<file path="src/rtl/fetch_pair_queue_pkg.sv">
// Shared types for the fetch queue and the dual-issue decode stage.
// Latency: none (types and constants only).
// Backpressure: n/a.
package fetch_pair_queue_pkg;

    localparam int FQ_XLEN  = 32;
    localparam int FQ_DEPTH = 8;

    // One queued instruction; decode consumes slots in this same shape.
    typedef struct packed {
        logic [FQ_XLEN-1:0] pc;
        logic [FQ_XLEN-1:0] instr;
    } fq_entry_t;

    function automatic fq_entry_t fq_make_entry(input logic [FQ_XLEN-1:0] pc,
                                                input logic [FQ_XLEN-1:0] instr);
        fq_entry_t e;
        e.pc    = pc;
        e.instr = instr;
        return e;
    endfunction

endpackage

</file>
<file path="src/rtl/fetch_pair_queue_if.sv">
// Fetch-pair in / decode-pair out bundle between fetch, the queue and decode.
// Latency: wires only.
// Backpressure: fetch_stall towards fetch, dec_take_a/b from decode.
interface fetch_pair_queue_if #(
    parameter int XLEN = fetch_pair_queue_pkg::FQ_XLEN
);
    logic            fetch_valid;
    logic [XLEN-1:0] pc_a_in;
    logic [XLEN-1:0] instr_a_in;
    logic [XLEN-1:0] pc_b_in;
    logic [XLEN-1:0] instr_b_in;
    logic            fetch_stall;
    logic            flush;

    logic            dec_valid_a;
    logic [XLEN-1:0] dec_pc_a;
    logic [XLEN-1:0] dec_instr_a;
    logic            dec_valid_b;
    logic [XLEN-1:0] dec_pc_b;
    logic [XLEN-1:0] dec_instr_b;
    logic            dec_take_a;
    logic            dec_take_b;

    // The environment side: fetch, redirect and decode.
    modport master (
        output fetch_valid, pc_a_in, instr_a_in, pc_b_in, instr_b_in, flush,
        output dec_take_a, dec_take_b,
        input  fetch_stall,
        input  dec_valid_a, dec_pc_a, dec_instr_a,
        input  dec_valid_b, dec_pc_b, dec_instr_b
    );

    // The queue side.
    modport slave (
        input  fetch_valid, pc_a_in, instr_a_in, pc_b_in, instr_b_in, flush,
        input  dec_take_a, dec_take_b,
        output fetch_stall,
        output dec_valid_a, dec_pc_a, dec_instr_a,
        output dec_valid_b, dec_pc_b, dec_instr_b
    );

endinterface

</file>
<file path="src/rtl/fetch_pair_queue_fq_storage.sv">
// 2-write / 2-read register array holding {pc, instr}; no reset on contents.
// Latency: write visible on read ports the cycle after the write edge.
// Backpressure: none; the caller owns pointer/occupancy control.
module fq_storage #(
    parameter int DEPTH = 8,
    parameter int XLEN  = 32,
    parameter int AW    = $clog2(DEPTH)
) (
    input  logic            clk,
    input  logic            wr0_en,
    input  logic [AW-1:0]   wr0_addr,
    input  logic [XLEN-1:0] wr0_pc,
    input  logic [XLEN-1:0] wr0_instr,
    input  logic            wr1_en,
    input  logic [AW-1:0]   wr1_addr,
    input  logic [XLEN-1:0] wr1_pc,
    input  logic [XLEN-1:0] wr1_instr,
    input  logic [AW-1:0]   rd0_addr,
    output logic [XLEN-1:0] rd0_pc,
    output logic [XLEN-1:0] rd0_instr,
    input  logic [AW-1:0]   rd1_addr,
    output logic [XLEN-1:0] rd1_pc,
    output logic [XLEN-1:0] rd1_instr
);

    logic [XLEN-1:0] pc_q    [DEPTH];
    logic [XLEN-1:0] pc_d    [DEPTH];
    logic [XLEN-1:0] instr_q [DEPTH];
    logic [XLEN-1:0] instr_d [DEPTH];

    // The two write addresses are always distinct (tail and tail+1).
    always_comb begin
        pc_d    = pc_q;
        instr_d = instr_q;
        if (wr0_en) begin
            pc_d[wr0_addr]    = wr0_pc;
            instr_d[wr0_addr] = wr0_instr;
        end
        if (wr1_en) begin
            pc_d[wr1_addr]    = wr1_pc;
            instr_d[wr1_addr] = wr1_instr;
        end
    end

    always_ff @(posedge clk) begin
        pc_q    <= pc_d;
        instr_q <= instr_d;
    end

    assign rd0_pc    = pc_q[rd0_addr];
    assign rd0_instr = instr_q[rd0_addr];
    assign rd1_pc    = pc_q[rd1_addr];
    assign rd1_instr = instr_q[rd1_addr];

endmodule

</file>
<file path="src/rtl/fetch_pair_queue.sv">
// Dual-slot fetch queue: accepts one fetched pair, presents the two oldest to decode.
// Latency: 1 cycle from accepted pair to dec_* when empty; outputs purely registered.
// Backpressure: fetch_stall when count > DEPTH-2 (ignores same-cycle dequeue); flush empties.
module fetch_pair_queue
    import fetch_pair_queue_pkg::*;
#(
    parameter int DEPTH = FQ_DEPTH,
    parameter int XLEN  = FQ_XLEN
) (
    input  logic                   clk,
    input  logic                   rst,
    fetch_pair_queue_if.slave      bus,
    output logic [$clog2(DEPTH):0] count
);

    localparam int AW = $clog2(DEPTH);
    localparam int CW = AW + 1;
    localparam logic [CW-1:0] STALL_LIMIT = CW'(DEPTH - 2);

    logic [AW-1:0] head_q,  head_d;
    logic [AW-1:0] tail_q,  tail_d;
    logic [CW-1:0] count_q, count_d;

    logic       enq;
    logic       take_a;
    logic       take_b;
    logic [1:0] n_deq;

    logic [AW-1:0] head_p1;
    logic [AW-1:0] tail_p1;

    assign head_p1 = head_q + AW'(1);
    assign tail_p1 = tail_q + AW'(1);

    assign bus.fetch_stall = (count_q > STALL_LIMIT);
    assign bus.dec_valid_a = (count_q != '0);
    assign bus.dec_valid_b = (count_q >= CW'(2));
    assign count           = count_q;

    always_comb begin
        take_a  = bus.dec_take_a & bus.dec_valid_a;
        // Slot B only leaves together with slot A, keeping program order.
        take_b  = take_a & bus.dec_take_b & bus.dec_valid_b;
        n_deq   = {1'b0, take_a} + {1'b0, take_b};
        enq     = bus.fetch_valid & ~bus.fetch_stall & ~bus.flush;

        head_d  = head_q + AW'(n_deq);
        tail_d  = tail_q;
        if (enq) begin
            tail_d = tail_q + AW'(2);
        end
        count_d = count_q + (enq ? CW'(2) : CW'(0)) - CW'(n_deq);

        if (bus.flush) begin
            head_d  = '0;
            tail_d  = '0;
            count_d = '0;
        end
    end

    always_ff @(posedge clk) begin
        if (rst) begin
            head_q  <= '0;
            tail_q  <= '0;
            count_q <= '0;
        end else begin
            head_q  <= head_d;
            tail_q  <= tail_d;
            count_q <= count_d;
        end
    end

    fq_storage #(
        .DEPTH (DEPTH),
        .XLEN  (XLEN)
    ) u_storage (
        .clk       (clk),
        .wr0_en    (enq),
        .wr0_addr  (tail_q),
        .wr0_pc    (bus.pc_a_in),
        .wr0_instr (bus.instr_a_in),
        .wr1_en    (enq),
        .wr1_addr  (tail_p1),
        .wr1_pc    (bus.pc_b_in),
        .wr1_instr (bus.instr_b_in),
        .rd0_addr  (head_q),
        .rd0_pc    (bus.dec_pc_a),
        .rd0_instr (bus.dec_instr_a),
        .rd1_addr  (head_p1),
        .rd1_pc    (bus.dec_pc_b),
        .rd1_instr (bus.dec_instr_b)
    );

    always @(posedge clk) begin
        if (!rst && !bus.flush) begin
            assert (!(bus.dec_take_b && !bus.dec_take_a))
                else $warning("fetch_pair_queue: dec_take_b without dec_take_a ignored");
        end
    end

endmodule

</file>
<file path="src/flat_wrapper.sv">
// flat-port wrapper written by rule: the top's interface ports become plain ports
module fetch_pair_queue_flat import fetch_pair_queue_pkg::*;
#(
    parameter int DEPTH = FQ_DEPTH,
    parameter int XLEN  = FQ_XLEN
)
  (clk, rst, count, bus_fetch_valid, bus_pc_a_in, bus_instr_a_in, bus_pc_b_in, bus_instr_b_in, bus_flush, bus_dec_take_a, bus_dec_take_b, bus_fetch_stall, bus_dec_valid_a, bus_dec_pc_a, bus_dec_instr_a, bus_dec_valid_b, bus_dec_pc_b, bus_dec_instr_b);
  fetch_pair_queue_if #(.XLEN(XLEN)) bus_i ();
  input  logic clk;
  input  logic rst;
  output logic [$clog2(DEPTH):0] count;
  input wire logic [$bits(bus_i.fetch_valid)-1:0] bus_fetch_valid;
  input wire logic [$bits(bus_i.pc_a_in)-1:0] bus_pc_a_in;
  input wire logic [$bits(bus_i.instr_a_in)-1:0] bus_instr_a_in;
  input wire logic [$bits(bus_i.pc_b_in)-1:0] bus_pc_b_in;
  input wire logic [$bits(bus_i.instr_b_in)-1:0] bus_instr_b_in;
  input wire logic [$bits(bus_i.flush)-1:0] bus_flush;
  input wire logic [$bits(bus_i.dec_take_a)-1:0] bus_dec_take_a;
  input wire logic [$bits(bus_i.dec_take_b)-1:0] bus_dec_take_b;
  output wire logic [$bits(bus_i.fetch_stall)-1:0] bus_fetch_stall;
  output wire logic [$bits(bus_i.dec_valid_a)-1:0] bus_dec_valid_a;
  output wire logic [$bits(bus_i.dec_pc_a)-1:0] bus_dec_pc_a;
  output wire logic [$bits(bus_i.dec_instr_a)-1:0] bus_dec_instr_a;
  output wire logic [$bits(bus_i.dec_valid_b)-1:0] bus_dec_valid_b;
  output wire logic [$bits(bus_i.dec_pc_b)-1:0] bus_dec_pc_b;
  output wire logic [$bits(bus_i.dec_instr_b)-1:0] bus_dec_instr_b;
  assign bus_i.fetch_valid = bus_fetch_valid;
  assign bus_i.pc_a_in = bus_pc_a_in;
  assign bus_i.instr_a_in = bus_instr_a_in;
  assign bus_i.pc_b_in = bus_pc_b_in;
  assign bus_i.instr_b_in = bus_instr_b_in;
  assign bus_i.flush = bus_flush;
  assign bus_i.dec_take_a = bus_dec_take_a;
  assign bus_i.dec_take_b = bus_dec_take_b;
  assign bus_fetch_stall = bus_i.fetch_stall;
  assign bus_dec_valid_a = bus_i.dec_valid_a;
  assign bus_dec_pc_a = bus_i.dec_pc_a;
  assign bus_dec_instr_a = bus_i.dec_instr_a;
  assign bus_dec_valid_b = bus_i.dec_valid_b;
  assign bus_dec_pc_b = bus_i.dec_pc_b;
  assign bus_dec_instr_b = bus_i.dec_instr_b;
  fetch_pair_queue #(.DEPTH(DEPTH), .XLEN(XLEN)) u_core (.clk(clk), .rst(rst), .bus(bus_i), .count(count));
endmodule
</file>
<file path="config.mk">
export PLATFORM = asap7
export DESIGN_NAME = fetch_pair_queue_flat
export DESIGN_NICKNAME = d
export VERILOG_FILES = /design/src/rtl/fetch_pair_queue_pkg.sv /design/src/rtl/fetch_pair_queue_if.sv /design/src/rtl/fetch_pair_queue_fq_storage.sv /design/src/rtl/fetch_pair_queue.sv /design/src/flat_wrapper.sv
export SDC_FILE = /design/constraint.sdc
export NUM_CORES = 1
export LEC_CHECK = 0
export BUFFER_PORTS_ARGS = -buffer_cell BUFx2_ASAP7_75t_R
export CAP_MARGIN = 0
export CORE_UTILIZATION = 55
export CORNER = BC
export CTS_CLUSTER_SIZE = 10
export DETAILED_ROUTE_END_ITERATION = 16
export PLACE_DENSITY_LB_ADDON = 0.05
export SYNTH_ARGS = -nofsm -noshare
export SYNTH_HDL_FRONTEND = slang
export SYNTH_SLANG_ARGS = --single-unit
</file>
<file path="constraint.sdc">
# times in ps, capacitances in fF
create_clock -name clk -period 220 [get_ports clk]
set_input_delay 22 -clock clk [delete_from_list [all_inputs] [get_ports clk]]
set_output_delay 22 -clock clk [all_outputs]
set_load 2 [all_outputs]
</file>
* Word-level counts from Yosys, hierarchy flattened
Index checks and enable logic that the tools add are counted.
** Storage, ports and cells
- Output and inout port bits :: 135
- Word-level logic and storage cells :: 74
- Register bits after elaboration :: 522
- Input bits :: 134
** Operators by class
- Add/sub/neg operators :: 7
- Bitwise operators :: 11
- Order comparisons :: 8
- Reductions and logical operators :: 4
- Multiplexer cells :: 25
** Operators by type and width (number)
- $bwmux W256 :: 4
- $mux W256 :: 4
- $bmux W32 S3 :: 4
- $mux W32 :: 10
- $demux W32 S3 :: 2
- $ge A4 B4 Y1 const B :: 4
- $not A3 Y4 :: 4
- $lt A4 B1 Y1 const B :: 2
- $add A3 B1 Y3 const B :: 2
- $and A1 B1 Y1 :: 5
- $add A4 B4 Y4 :: 1
- $ge A4 B2 Y1 const B :: 1
- $gt A4 B3 Y1 const B :: 1
- $reduce_bool A4 Y1 :: 1
- $sub A4 B2 Y4 :: 1
- $add A3 B2 Y3 :: 1
- $add A3 B2 Y3 const B :: 1
- $add A1 B1 Y2 :: 1
- $logic_and A1 B1 Y1 :: 2
- $mux W2 :: 1
- $not A1 Y1 :: 2
- $reduce_or A2 Y1 :: 1

* Depth between registers and ports, before layout
- Word-level depth :: 9
- Mapped depth :: 9
- Mapped depth without buffers :: 8

* Cells and area by module
Synthesis repeated with hierarchy kept, for this count alone.
** Unflattened totals
- Cell total of the unflattened synthesis :: 4681
- Area, all modules :: 543.528 um^2
** By module, submodules not included
- fq_storage :: sequential area each 149.299 um^2, area each 535.407 um^2, times used 1, cells each 4617
- fetch_pair_queue :: sequential area each 2.624 um^2, area each 8.121 um^2, times used 1, cells each 64

* Worst setup path before layout
No wires, ideal clock.
- Kind :: register to register
- Start :: reg u_core.count_q[2] (netlist: u_core.count[2])
- End :: reg u_core.count_q[3] (netlist: u_core.count[3])
- Arrival time :: 219.4 ps
- Library setup time :: 15.1 ps
- Clock period less this slack :: 234.5 ps
- Cell stages (with the launch flop) :: 10
- Path buffers :: 1
- Required time :: 204.9 ps
- Slack :: -14.5 ps
- Cell sequence :: DFFHQNx1 > AND3x1 > OR3x1 > BUFx2 > FAx1 > INVx1 > NAND2x1 > FAx1 > MAJx2 > AND2x2
** Between the ends
- Longest elaborated chain between the ends :: 7
- Elaborated cells on any way between the ends :: 13
- Classes of those cells :: add/sub (3); order compare (2); mux (1); bitwise (6); reduce/logical (1)
** RTL lines
- start: declaration :: RTL line fetch_pair_queue.sv:22 : logic [CW-1:0] count_q, count_d;
- start signal: assignment :: RTL line fetch_pair_queue.sv:69 : count_q <= count_d;
- $gt A4 B3 Y1 :: RTL line fetch_pair_queue.sv:35 : assign bus.fetch_stall = (count_q > STALL_LIMIT);
- $not A1 Y1 :: RTL line fetch_pair_queue.sv:45 : enq = bus.fetch_valid & ~bus.fetch_stall & ~bus.flush;
- $and A1 B1 Y1 (2 in series) :: RTL line fetch_pair_queue.sv:45
- $mux W2 :: RTL line fetch_pair_queue.sv:52 : count_d = count_q + (enq ? CW'(2) : CW'(0)) - CW'(n_deq);
- $add A4 B4 Y4 :: RTL line fetch_pair_queue.sv:52
- $sub A4 B2 Y4 (*) :: RTL line fetch_pair_queue.sv:52
Mark *: on every way between the ends. The rest lies on a longest branch, timed or not.
A chain may end at the register's enable or synchronous reset.

* Final worst setup path
- Start :: reg u_core.head_q[1]
- End :: out bus_dec_instr_b[16]
** Between the ends
- Longest elaborated chain between the ends :: 5
** RTL lines
- start: declaration :: RTL line fetch_pair_queue.sv:20 : logic [AW-1:0] head_q, head_d;
- start signal: assignment :: RTL line fetch_pair_queue.sv:63 : head_q <= '0;
- start signal: assignment :: RTL line fetch_pair_queue.sv:67 : head_q <= head_d;
- $add A3 B1 Y3 :: RTL line fetch_pair_queue.sv:32 : assign head_p1 = head_q + AW'(1);
- $not A3 Y4 (implied by the code) :: RTL line fetch_pair_queue_fq_storage.sv:53 : assign rd1_instr = instr_q[rd1_addr];
- $bmux W32 S3 :: RTL line fetch_pair_queue_fq_storage.sv:53
- $mux W32 (implied by the code) (2 in series) :: RTL line fetch_pair_queue_fq_storage.sv:53
- end: declaration :: RTL line flat_wrapper.sv:26 : output wire logic [$bits(bus_i.dec_instr_b)-1:0] bus_dec_instr_b;
Every way passes these cells. The select of a mux whose other input is x is not followed.

==> results.cfg <==
[critical_path]
cpMaxStageDelayCell = DFFHQNx3
reg2reg_setup_slack_ps = -23
max_stage_delay_ps = 57
cp.arrival_ps = 315
endpoint_kind = primary output
crit_fanout = 56
cp-start-kind = flop
cp.required_ps = 198
path_cells = BUFx12f > BUFx24 > NAND2x1 > OA211x2 > AO21x1 > OA222x2 > BUFx2
path_class = reg2out

[synthesis]
synth_nets = 3367
synth_top_area_share_pct = 37.3
synth_cell_types = 35
yosys_warnings = 1
ys_ff_latch = 521
syn_avg_cell_area_sq_um = 0.126
synth_comb_area_leader = compound AO/OA/AOI/OAI gates
ys_seq_area_share_pct = 37.3
synth-simple-area-share_pct = 20.6
synth-adder-area-share_pct = 0.132
synth_compound_area_share_pct = 33.3
synthArstFlopShare_pct = 0
synth_flop_cell = DFFHQNx1
syn_inst = 3231
synth_xor_area_share_pct = 0.0787
synth_area_leaders = DFFHQNx1 37%, AO21x1 12%, NOR2x1 9.7%
syn-cell-area_sq_um = 407
yosysTopAreaCell = DFFHQNx1

[pwr]
p_per_area_nw_per_um2 = 24200
p_total_uw = 12200
ir_drop_mv = 16.2
leakage_uw = 0.352

[sta]
finalMaxSlewViolations = 0
period_share_pct = 153
setup_ws_ps = -117
period_minus_slack_ps = 337
worstMarginPinSlew_ps = 116
rsz0062_at_grt = true
finalClockSkew_ps = 10.8
finalSetupViolCount = 186
max_clock_freq_mhz = 2970
max_slew_margin_pct = 63.8
hold_viol_final = 0

[die]
start_util_pct = 55.5
rows = 100
ioPinCount = 269
die_w_um = 29.2
fp.dieH_um = 29.2
dieArea_sq_um = 853
core_area_sq_um = 733

[clock_tree]
cts_buffer_depth = 3
cts.sinks = 521
clk_pin_slew_ps = 9
numCtsBuffers = 58
root_buffer = BUFx8
cts_tree = done
h-tree-depth = 2
worstSkewPairLatency_ps = 80

[finish]
design_area_sq_um = 503
syn2layout_area_growth_pct = 23.5
drive_gt1_share_pct = 45.0
finish.net_count = 4201
fillCellCount = 3811
antennaDiodeCount = 0

[run]
max_cap_violations = 0

[global_route]
grt_use_total_pct = 14.9
grt_max_degree = 73
grt_pass1_wl_um = 16600
grt_overflow = 0
grt_pass1_vias = 30140

[place]
placed_area_sq_um = 435
gp_congestion = 0.582
port_buffers = 268
pre_cts_ws_ps = -13.1
dp.final_hpwl_um = 7460

[outcome]
violations = negative setup slack
run_status = complete, but fails checks

[routing]
firstDrtPassIters = 4
drt_iter0_markers = 861
wire_per_inst_um = 2.53
ant_nets = 0
vias = 33168
drc = 0
wl_um = 11000
vias_per_cell = 7.66

[min_path]
min-delay-path-class = in2reg
-- cell usage after synthesis (2+ instances only) --
cell,n
AND5x2,2
AOI21x1,34
AO21x2,100
NOR2x1,452
AND3x1,5
OA211x2,218
BUFx3,51
NAND2x1,239
BUFx12f,11
AND2x2,178
OR2x2,39
BUFx6f,32
OAI21x1,70
BUFx2,178
AND4x1,3
XNOR2x2,2
OA21x2,115
AO221x1,62
OA222x2,21
BUFx4f,13
AOI221x1,10
OR3x1,32
OAI22x1,3
DFFHQNx1,521
AO32x1,6
AO21x1,571
FAx1,2
AOI211x1,56
INVx1,199
-- registers in the layout (all words and copies together), names as in the netlist --
register	flops
u_core.u_storage.pc_q	256
u_core.u_storage.instr_q	256
u_core.tail_q	2
u_core.count	4
u_core.head_q	3
-- where the power goes --
part / switching, uW / internal [uW] / total (uW)
sequential: 495 / 4490 / 4990
combinational: 1370 / 1920 / 3280
clock: 1480 / 2440 / 3920
-- area by class of cell --
type / instances / area (sq um) / area share (%)
multi-input combinational: 2225 / 221 / 44.0
sequential: 521 / 152 / 30.2
timing repair buffer: 1059 / 94.0 / 18.7
clock buffer: 71 / 19.1 / 3.79
inverter: 200 / 8.98 / 1.79
tap: 251 / 7.32 / 1.46
clock inverter: 2 / 0.467 / 0.0928
-- metal layers --
| metal | share of wire [%] | global-route usage (%) | vias to the layer above | wire [um] |
|---|---|---|---|---|
| M1 | - | - | 12702 | - |
| M2 | 38 | 37.6 | 17905 | 4190 |
| M3 | 46 | 29.0 | 2286 | 5080 |
| M4 | 13 | 3.99 | 273 | 1430 |
| M5 | 2.4 | 2.38 | 2 | 261 |
| M6 | 0 | 0 | 0 | 0 |
| M7 | 0 | 0 | - | 0 |
-- final timing paths --
kind	from	to	cells after the start
worst max-delay path	u_core.head_q[1]	bus_dec_instr_b[16]	7
worst min-delay path	bus_pc_b_in[25]	u_core.u_storage.pc_q[89]	5
worst max register to register	u_core.count[1]	u_core.u_storage.instr_q[39]	6
worst min register to register	u_core.u_storage.pc_q[128]	u_core.u_storage.pc_q[128]	1
-- metrics by stage --
step | setup TNS, ps | hold slack (ps) | std cells | utilization [%]
2_1_floorplan | -12.9 | 17.3 | 3231 | -
3_3_place_gp | -477 | 30.7 | 3684 | 59.3
3_5_place_dp | -594 | 30.8 | 3684 | 59.3
4_1_cts | -10756 | 0.0107 | 4323 | 68.3
5_1_grt | -12918 | 2.64 | 4329 | 68.6
6_report | -11544 | 6.36 | 4329 | 68.6
-- critical path: cells and delay by family, from the launching register on --
kind | cells | cell delay [ps]
AOI/OAI and AO/OA | 3 | 68
buffers and inverters | 3 | 61
DFF | 1 | 57
and+or+nand+nor | 1 | 22
-- logic make-up (layout without fill, tap and decap cells) --
logic type | Yosys count | after routing
adders and majority gates | 3 | 3
xor gates and xnor gates | 2 | 2
DFF | 521 | 521
buffers and inverters | 485 | 1332
AOI/OAI and AO/OA | 1268 | 1268
and+or+nand+nor | 952 | 952
-- what timing repair did --
action | 4_1_cts | 5_1_grt
pin swaps | 14 | 22
setup buffers | 8 | 3
setup endpoints to repair | 145 | 315
hold endpoints to repair | 521 | 0
gates resized for setup | 103 | 40
hold buffers | 552 | 0
cloned | 6 | 3
-- layout by cell type (no fill, tap or decap), drive strengths merged, types with 21 or more instances in the layout --
master and instances:
NOR2 452, AO21 671, AOI21 34, AOI211 56, AND2 178, INV 201, NAND2 239, DFFHQN 521
OR3 33, OAI21 70, BUF 1130, OR2 39, OA222 21, OA211 218, AO221 62, OA21 115
Note: power is estimated with default switching activity, not from simulation.
